**config.mk**
```make
export PLATFORM = ihp-sg13g2
export DESIGN_NAME = serial_pattern_tx
export DESIGN_NICKNAME = d
export VERILOG_FILES = /design/src/rtl/serial_pattern_tx.sv
export SDC_FILE = /design/constraint.sdc
export NUM_CORES = 1
export LEC_CHECK = 0
export ABC_CLOCK_PERIOD_IN_PS = 800
export BUFFER_PORTS_ARGS = -buffer_cell sg13g2_buf_2
export CAP_MARGIN = 15
export CORE_AREA = 20 20 83 86
export CTS_BUF_LIST = sg13g2_buf_4 sg13g2_buf_8 sg13g2_buf_16
export DETAILED_ROUTE_END_ITERATION = 16
export DIE_AREA = 0 0 103 106
export PLACE_DENSITY_LB_ADDON = 0.15
export SYNTH_ARGS = -nofsm -noshare
export SYNTH_HDL_FRONTEND = slang
export SYNTH_SLANG_ARGS = --single-unit
```
**constraint.sdc**
```tcl
create_clock -name clock -period 0.8 [get_ports clock]
set_input_delay 0.24 -clock clock [delete_from_list [all_inputs] [get_ports clock]]
set_output_delay 0.24 -clock clock [all_outputs]
set_load 0.02 [all_outputs]
```
**src/rtl/serial_pattern_tx.sv**
```systemverilog
// Serial bit-stream transmitter feeding a sequence detector's x_in, with idle-level gaps between frames.
// Define SERIAL_PATTERN_TX_PARITY_EN to append an even parity bit to every frame.
module serial_pattern_tx #(
    parameter int   WIDTH      = 8,
    parameter int   GAP_CYCLES = 2,
    parameter logic IDLE_LEVEL = 1'b1,
    parameter int   MSB_FIRST  = 1
) (
    input  logic             clock,
    input  logic             reset,
    input  logic [WIDTH-1:0] data_in,
    input  logic             load_valid,
    output logic             load_ready,
    output logic             x_out,
    output logic             bit_valid,
    output logic             busy,
    output logic             frame_done
);

    localparam int CNT_W = $clog2(WIDTH + 1);
    localparam int GAP_W = (GAP_CYCLES > 0) ? $clog2(GAP_CYCLES + 1) : 1;
    localparam logic [CNT_W-1:0] LAST_CNT = CNT_W'(WIDTH - 1);
    localparam logic [GAP_W-1:0] LAST_GAP = GAP_W'((GAP_CYCLES > 0) ? GAP_CYCLES - 1 : 0);
`ifndef SERIAL_PATTERN_TX_PARITY_EN
    localparam logic [CNT_W-1:0] PENULT_CNT = CNT_W'(WIDTH - 2);
`endif

`ifdef SERIAL_PATTERN_TX_PARITY_EN
    typedef enum logic [1:0] {IDLE, SHIFT, PARITY, GAP} state_t;
    logic parity_bit;
`else
    typedef enum logic [1:0] {IDLE, SHIFT, GAP} state_t;
`endif

    state_t           state;
    logic [WIDTH-1:0] shreg;
    logic [CNT_W-1:0] bit_cnt;
    logic [GAP_W-1:0] gap_cnt;

    logic             load_head;
    logic             next_head;
    logic [WIDTH-1:0] shifted;

    // The head bit is always the one on x_out; shifting moves the next bit into the head.
    assign load_head = (MSB_FIRST != 0) ? data_in[WIDTH-1] : data_in[0];
    assign next_head = (MSB_FIRST != 0) ? shreg[WIDTH-2] : shreg[1];
    assign shifted   = (MSB_FIRST != 0) ? {shreg[WIDTH-2:0], 1'b0} : {1'b0, shreg[WIDTH-1:1]};

    // Outputs are registered, so each transition loads the values for the cycle being entered.
    always_ff @(posedge clock) begin
        if (!reset) begin
            state      <= IDLE;
            shreg      <= '0;
            bit_cnt    <= '0;
            gap_cnt    <= '0;
`ifdef SERIAL_PATTERN_TX_PARITY_EN
            parity_bit <= 1'b0;
`endif
            x_out      <= IDLE_LEVEL;
            bit_valid  <= 1'b0;
            busy       <= 1'b0;
            frame_done <= 1'b0;
            load_ready <= 1'b1;
        end else begin
            case (state)
                IDLE: begin
                    if (load_valid) begin
                        shreg      <= data_in;
                        bit_cnt    <= '0;
`ifdef SERIAL_PATTERN_TX_PARITY_EN
                        parity_bit <= ^data_in;
`endif
                        state      <= SHIFT;
                        x_out      <= load_head;
                        bit_valid  <= 1'b1;
                        busy       <= 1'b1;
                        load_ready <= 1'b0;
                        frame_done <= 1'b0;
                    end
                end
                SHIFT: begin
                    shreg   <= shifted;
                    bit_cnt <= bit_cnt + 1'b1;
                    if (bit_cnt == LAST_CNT) begin
`ifdef SERIAL_PATTERN_TX_PARITY_EN
                        state      <= PARITY;
                        x_out      <= parity_bit;
                        frame_done <= 1'b1;
`else
                        if (GAP_CYCLES == 0) begin
                            state      <= IDLE;
                            load_ready <= 1'b1;
                            busy       <= 1'b0;
                        end else begin
                            state   <= GAP;
                            gap_cnt <= '0;
                        end
                        x_out      <= IDLE_LEVEL;
                        bit_valid  <= 1'b0;
                        frame_done <= 1'b0;
`endif
                    end else begin
                        x_out <= next_head;
`ifdef SERIAL_PATTERN_TX_PARITY_EN
                        frame_done <= 1'b0;
`else
                        frame_done <= (bit_cnt == PENULT_CNT);
`endif
                    end
                end
`ifdef SERIAL_PATTERN_TX_PARITY_EN
                PARITY: begin
                    if (GAP_CYCLES == 0) begin
                        state      <= IDLE;
                        load_ready <= 1'b1;
                        busy       <= 1'b0;
                    end else begin
                        state   <= GAP;
                        gap_cnt <= '0;
                    end
                    x_out      <= IDLE_LEVEL;
                    bit_valid  <= 1'b0;
                    frame_done <= 1'b0;
                end
`endif
                GAP: begin
                    if (gap_cnt == LAST_GAP) begin
                        state      <= IDLE;
                        load_ready <= 1'b1;
                        busy       <= 1'b0;
                    end else begin
                        gap_cnt <= gap_cnt + 1'b1;
                    end
                end
                default: state <= IDLE;
            endcase
        end
    end

endmodule

```
==> results of run 1 <==
[state kept, by name, summed over array words and instances, names as in the netlist, 2 cells and up]
name / cells
gap_cnt: 2
state: 2
bit_cnt: 4
shreg: 7
[area by class of cell]
| cell class | count | area (sq um) |
|---|---|---|
| Inverter | 5 | 27.2 |
| Sequential cell | 20 | 985 |
| Clock buffer | 5 | 72.6 |
| Fill cell | 208 | 1440 |
| Multi-Input combinational cell | 76 | 728 |
| Tie cell | 20 | 145 |
| Timing Repair Buffer | 43 | 377 |
[per-stage QoR]
step / power [mW] / setup slack, ns / utilization (%) / cells / hold slack (ns)
2_1_floorplan: 1.55 / 0.0133 / - / 126 / 0.273
3_3_place_gp: 1.62 / -0.0624 / 55.8 / 154 / 0.289
3_5_place_dp: 1.63 / -0.0835 / 55.8 / 154 / 0.296
4_1_cts: 2.08 / -0.00277 / 58.7 / 163 / 0.209
5_1_grt: 2.17 / -0.0644 / 61.9 / 169 / 0.208
6_report: 2.09 / -0.0133 / 61.9 / 169 / 0.213
[cells in the mapped netlist]
| cell | instances |
|---|---|
| buf_4 | 1 |
| inv_1 | 5 |
| tiehi | 1 |
| nor2_1 | 10 |
| or2_1 | 1 |
| o21ai_1 | 13 |
| and4_1 | 1 |
| and2_1 | 1 |
| nand3_1 | 2 |
| buf_2 | 3 |
| a21oi_1 | 25 |
| nor2b_1 | 4 |
| nor4_1 | 1 |
| or3_1 | 1 |
| dfrbpq_1 | 20 |
| a21o_1 | 1 |
| buf_1 | 1 |
| nand2b_1 | 3 |
| nand2_1 | 9 |
| a22oi_1 | 2 |
| nor3_1 | 2 |
[critical path, delay by kind of cell (launching register included)]
family	cells	cell delay, ns
compound gates	1	0.11
flops	1	0.21
simple gates	3	0.38
[cells by family after synthesis]
family	after synthesis	synth area share [%]
simple gates	35	16.9
compound gates	41	21.8
flops	20	56.4
buf+inv	10	4.39
other cells	1	0.418
[repair_timing]
action	CTS	global route
resized for setup	3	15
setup buffers	4	7
pin swaps	2	7
endpoints found under the setup margin	18	20
[power groups by stage]
stage | clock network (mW) | logic [mW] | registers, mW
finish | 0.449 | 0.212 | 1.43
floorplan | 0 | 0.103 | 1.45
global route | 0.497 | 0.237 | 1.43
detailed placement | 0 | 0.185 | 1.44
CTS | 0.463 | 0.190 | 1.43
global placement | 0 | 0.182 | 1.44
[worst paths after layout]
check,end,slack (ns),depth (start not counted),start
min,shreg[3],0.21,3,data_in[3]
max,gap_cnt[0],-0.01,4,bit_cnt[2]
min reg2reg,gap_cnt[1],0.30,1,gap_cnt[1]
max reg2reg,gap_cnt[0],-0.01,4,bit_cnt[2]
[cell usage in the layout (no fill, tap or decap)]
cell type,n
nor3_1,1
and2_1,1
buf_8,1
o21ai_1,13
dfrbpq_2,3
or2_1,1
nand2_1,8
nand3_1,2
or3_1,1
nand2_2,1
and4_1,1
buf_2,23
nor4_2,1
buf_4,6
nor2_1,9
inv_1,5
nand2b_2,1
a21oi_1,22
buf_1,18
a21o_1,1
nor3_2,1
nand2b_1,2
a21oi_2,3
a22oi_1,2
nor2_2,1
nor2b_1,2
nor2b_2,2
tiehi,20
dfrbpq_1,17
[routing by layer]
layer | track usage, % | share of wire, % | wire (microns)
Metal5 | 0 | 0 | 0
Metal3 | 6.48 | 42 | 1320
Metal2 | 10.4 | 56 | 1750
Metal4 | 0 | 1.9 | 61
==> run summary, run 1 <==
status - complete, but fails checks
failing checks - setup timing
Synth Instances - 107
Initial Utilization - 46.0%
drt via density - 5.17
register share of total power - 68.4%
maximum operating frequency - 1.23 GHz
die area - 10900 sq um
final setup fails - 4
Die X - 103 microns
Power Density - 896 nW/um^2
Finished Cell Area - 2340 sq um
Placed Area - 2100 sq um
io pins - 16
worst skew pair latency - 0.19 ns
PnR worst setup slack - -0.0133 ns
Routed WL per cell - 18.5 microns
vias in the first global route - 840
Switching Power - 356 uW
final wirelength - 3.13 mm
switching portion of total power - 17.0%
Area Growth Syn to Fin - 34.5%
core footprint - 3770 sq um
number of port buffers - 15
Rel. slew slack - 95.0%
TritonRoute pass-1 iters - 4
CTS tree - built
H-tree depth - 2
Max-cap violations - 0
total number of vias - 874
P_leak - 100 nW
Crit Path Class - reg -> reg
ranking of synthesized cells by area - dfrbpq_1 (56%), a21oi_1 (13%), o21ai_1 (6.8%)
Combinational Power Share - 10.1%
Die H - 106 microns
CP arrival - 0.88 ns
Yosys reg bits - 20
Worst-Margin Slew - 0.126 ns
RSZ-0062 raised after global routing - true
fin crit period - 0.813 ns
First DRT Iteration DRCs - 55
cell taking the most area after synthesis - dfrbpq_1
global-route usage over all layers - 4.07%
CTS Buffer Depth - 2
Distinct cells, synth - 21
Max VDD drop - 0.00968 V
Final Hold Fails - 0
root buffer cell - buf_4
GPL Wtd Cong - 0.486
slowest stage delay, CP - 0.23 ns
n_taps - 0
Final Cycle Share - 102%
CP Capture Type - register
mapped cell area - 1740 sq um
required time of the worst setup path - 0.87 ns
# diodes - 0
DP Wirelength - 2.27 mm
Worst setup SP type - register
clock-pin slew on the worst setup and hold paths - 0.04 ns
initial antenna violation count - 0
Synth top area share - 56.4%
GRT overflow - 0
syn_area_per_cell - 16.2 sq um
Setup TNS Final - -0.0262 ns
max-fanout violation count - 0
CTS sink cnt - 20
largest net degree at the start of global routing - 8
Antenna Nets Post-Route - 0
Power Internal - 1.74 mW
cells along the critical path - nand3_1 -> or3_1 -> a22oi_1 -> nor2_1
sequential area share after synthesis - 56.4%
Hold Crit Class - in -> reg
first-pass GRT wire length - 4.82 mm
fin nets - 182
DRC violations left - 0
hold buffer count at CTS - 0
crit path max fanout - 5
Crit-path slowest cell - or3_1
CTS buffer count - 5
row cnt - 16
number of synthesis warnings - 1
power share of the clock group - 21.4%
layout cell share with drive strength beyond 1 - 25.4%
Worst Skew - 0.00544 ns
Max Slew Vio Count - 0
No activity file was read; power rests on OpenSTA's default activity.
==> run 2, diff against run 1 <==
Settings changed: ABC_AREA set to 1.
==> run 2 against run 1 <==
  * The flow still finishes with violations (setup timing)
  * First-iteration DRC count rose by 9.1%
  * Sequential cell count did not move
  * Via count rose by 4.9%
  * Non-clock buffer count rose by 3
  * Global-route usage rose by 0.24 points
  * Wire length rose by 7.8%
  * Power rose by 4.4%
  * Synthesized cell count rose by 5.6%
  * Critical path depth rose by 1
  * Clock skew barely moved
  * Critical endpoint unchanged
==> run summary, run 2 <==
status - complete, but fails checks
failing checks - setup timing
FILL cells - 202 (-2.9%)
largest register by flop count - shreg
crit path max fanout - 3 (-2)
global-route usage over all layers - 4.32% (+0.24 points)
DRC violations left - 0 (unchanged)
row cnt - 16 (unchanged)
GPL Wtd Cong - 0.477 (-1.7%)
TritonRoute pass-1 iters - 4 (unchanged)
setup slack, reg-to-reg - -0.04 ns (-0.03 ns)
Die H - 106 microns (unchanged)
Reg2Reg Capture Point - gap_cnt[0]
Yosys reg bits - 20 (unchanged)
max-fanout violation count - 0 (unchanged)
# diodes - 0 (unchanged)
CTS buffer count - 5 (unchanged)
sink of the worst hold path - load_ready
CP arrival - 0.91 ns (+0.03 ns)
biggest regs - shreg (7), bit_cnt (4)
Synth Instances - 113 (+5.6%)
hold buffer count at CTS - 0 (unchanged)
commonest non-fill, non-tap cells in the layout - buf_1 (23), a21oi_1 (20), tiehi (20)
Final Cycle Share - 106% (+3.9 points)
commonest non-fill, non-tap cell in the layout - buf_1
layout cell share with drive strength beyond 1 - 29.8% (+4.3 points)
first-pass GRT wire length - 5.03 mm (+4.2%)
Initial Utilization - 48.7% (+2.6 points)
Distinct cells, synth - 24 (+14%)
post-layout util - 65.2% (+3.4 points)
Hold Crit Depth - 2 (-1)
H-tree depth - 2 (unchanged)
Crit-path slowest cell - dfrbpq_2
slowest stage delay, CP - 0.21 ns (-0.02 ns)
Worst setup SP type - register
R2R cell count - 5 (+1)
P_leak - 94.2 nW (-5.9%)
Max-cap violations - 0 (unchanged)
Power Density - 887 nW/um^2 (-1.0%)
CTS sink cnt - 20 (unchanged)
DP Wirelength - 2.33 mm (+2.5%)
worst skew pair latency - 0.19 ns (about the same)
Hold Crit Class - in -> reg
RSZ-0062 raised after global routing - true
total number of vias - 917 (+4.9%)
drt via density - 5.15 (-0.39%)
max reg flops - 7 (unchanged)
die area - 10900 sq um (unchanged)
First DRT Iteration DRCs - 60 (+9.1%)
cells along the critical path - buf_1 -> nor2_2 -> o21ai_1 -> nand3_1 -> a21oi_1
Max VDD drop - 0.0102 V (+5.2%)
mapped cell area - 1840 sq um (+5.7%)
Max Slew Vio Count - 0 (unchanged)
CTS tree - built
CP Capture Type - register
ranking of synthesized cells by area - dfrbpq_1 (53%), a21oi_1 (11%), nand2_1 (5.5%)
vias in the first global route - 895 (+6.5%)
ys flop type - dfrbpq_1
number of port buffers - 15 (unchanged)
power consumption - 2.18 mW (+4.4%)
Area Growth Syn to Fin - 34.1%
Worst-Margin Slew - 0.239 ns (+0.113 ns)
CTS Buffer Depth - 2 (unchanged)
io pins - 16 (unchanged)
fin crit period - 0.844 ns (+0.0312 ns)
final setup fails - 13 (+9)
Antenna Nets Post-Route - 0 (unchanged)
fin nets - 191 (+4.9%)
Crit Path Class - reg -> reg
most instantiated cells after synthesis - a21oi_1 (22), dfrbpq_1 (20), nand2_1 (14), o21ai_1 (10), inv_1 (7)
Synth top area share - 53.4% (-3.1 points)
Routed WL per cell - 19.0 microns (+2.4%)
core footprint - 3770 sq um (unchanged)
n_taps - 0 (unchanged)
most frequent cell after synthesis - a21oi_1
initial antenna violation count - 0 (unchanged)
Die X - 103 microns (unchanged)
final wirelength - 3.38 mm (+7.8%)
Worst Skew - 0.00506 ns (-0.000377 ns)
number of synthesis warnings - 1 (unchanged)
syn_area_per_cell - 16.2 sq um (+0.13%)
root buffer cell - buf_4
maximum operating frequency - 1.18 GHz (-3.7%)
origin of the critical flop-to-flop path - state[0]
largest net degree at the start of global routing - 9 (+1)
cell taking the most area after synthesis - dfrbpq_1
GRT overflow - 0 (unchanged)
clock-pin slew on the worst setup and hold paths - 0.04 ns (about the same)
Rel. slew slack - 90.5% (-4.5 points)
Final Hold Fails - 0 (unchanged)
PnR worst setup slack - -0.0444 ns (-0.0312 ns)
sequential area share after synthesis - 53.4% (-3.1 points)
required time of the worst setup path - 0.87 ns (about the same)
hold path start - reset
-- run 2: cell count changes in the layout (fill, tap and decap cells not counted), moves of 3 or more --
cell / delta
buf_8: +4
buf_2: -6
nand3_1: +3
inv_2: +4
nor2_1: -5
nor2_2: +4
nor2b_1: +4
nand2_1: +4
buf_1: +5
o21ai_1: -3
inv_4: +3
-- run 2: metal layers --
metal	GRT usage (%)	vias up	wire, microns
Metal3	6.71	14	1450
Metal2	11.2	403	1890
Metal4	0	0	41
Metal5	0	-	0
Metal1	-	500	-
-- run 2: worst max path at each step --
| stage | from | depth (start not counted) | to | slack (ns) |
|---|---|---|---|---|
| after floorplan | load_valid | 6 | shreg[2] | 0.0002 |
| after global placement | load_valid | 5 | frame_done | -0.14 |
| after detailed placement | load_valid | 5 | frame_done | -0.17 |
| after CTS | state[0] | 6 | shreg[1] | -0.0002 |
| after global routing | state[0] | 5 | gap_cnt[0] | -0.07 |
| final | state[0] | 5 | gap_cnt[0] | -0.04 |
-- run 2: final cells by class --
type                            instances  area, sq um  share of cell area, %
Clock buffer                            5         72.6                   2.95
Inverter                               11         83.5                   3.39
Multi-Input combinational cell         76          722                   29.3
Sequential cell                        20          985                   40.0
Tie cell                               20          145                   5.90
Timing Repair Buffer                   46          454                   18.4
-- run 2: metrics by stage --
stage / TNS (ns) / hold slack, ns / area [sq um] / cells / setup slack (ns)
final: -0.301 / 0.196 / 2460 / 178 / -0.0444
after global routing: -0.920 / 0.189 / 2460 / 178 / -0.0717
after CTS: -0.000226 / 0.192 / 2350 / 168 / -0.000226
after detailed placement: -1.67 / 0.291 / 2220 / 158 / -0.170
after global placement: -1.27 / 0.292 / 2220 / 158 / -0.144
after floorplan: 0 / 0.284 / 1970 / 132 / 0.000199
-- run 2: timing repair --
| action | CTS | global route |
|---|---|---|
| setup buffers | 5 | 11 |
| gates cloned | 0 | 0 |
| setup endpoints to repair | 14 | 20 |
| resized for setup | 6 | 10 |
| pin swaps | 4 | 12 |
-- run 2: logic make-up (layout without fill, tap and decap cells) --
group	count (synthesis)	after routing	synth area share [%]
and+or+nand+nor	40	40	19.2
DFF	20	20	53.4
other	1	20	0.395
AOI/OAI and AO/OA	36	36	18.8
buffers and inverters	16	62	8.30
-- run 2: critical path: cells and delay by family (launching register included) --
kind	cells	cell delay (ns)
AND/OR/NAND/NOR	2	0.22
flip-flops	1	0.21
AO/OA/AOI/OAI	2	0.21
buffers and inverters	1	0.08
-- run 2: power by group --
part           total [mW]  switching [mW]  internal, mW
combinational       0.283           0.147         0.136
clock               0.452           0.222         0.230
sequential           1.45          0.0248          1.43
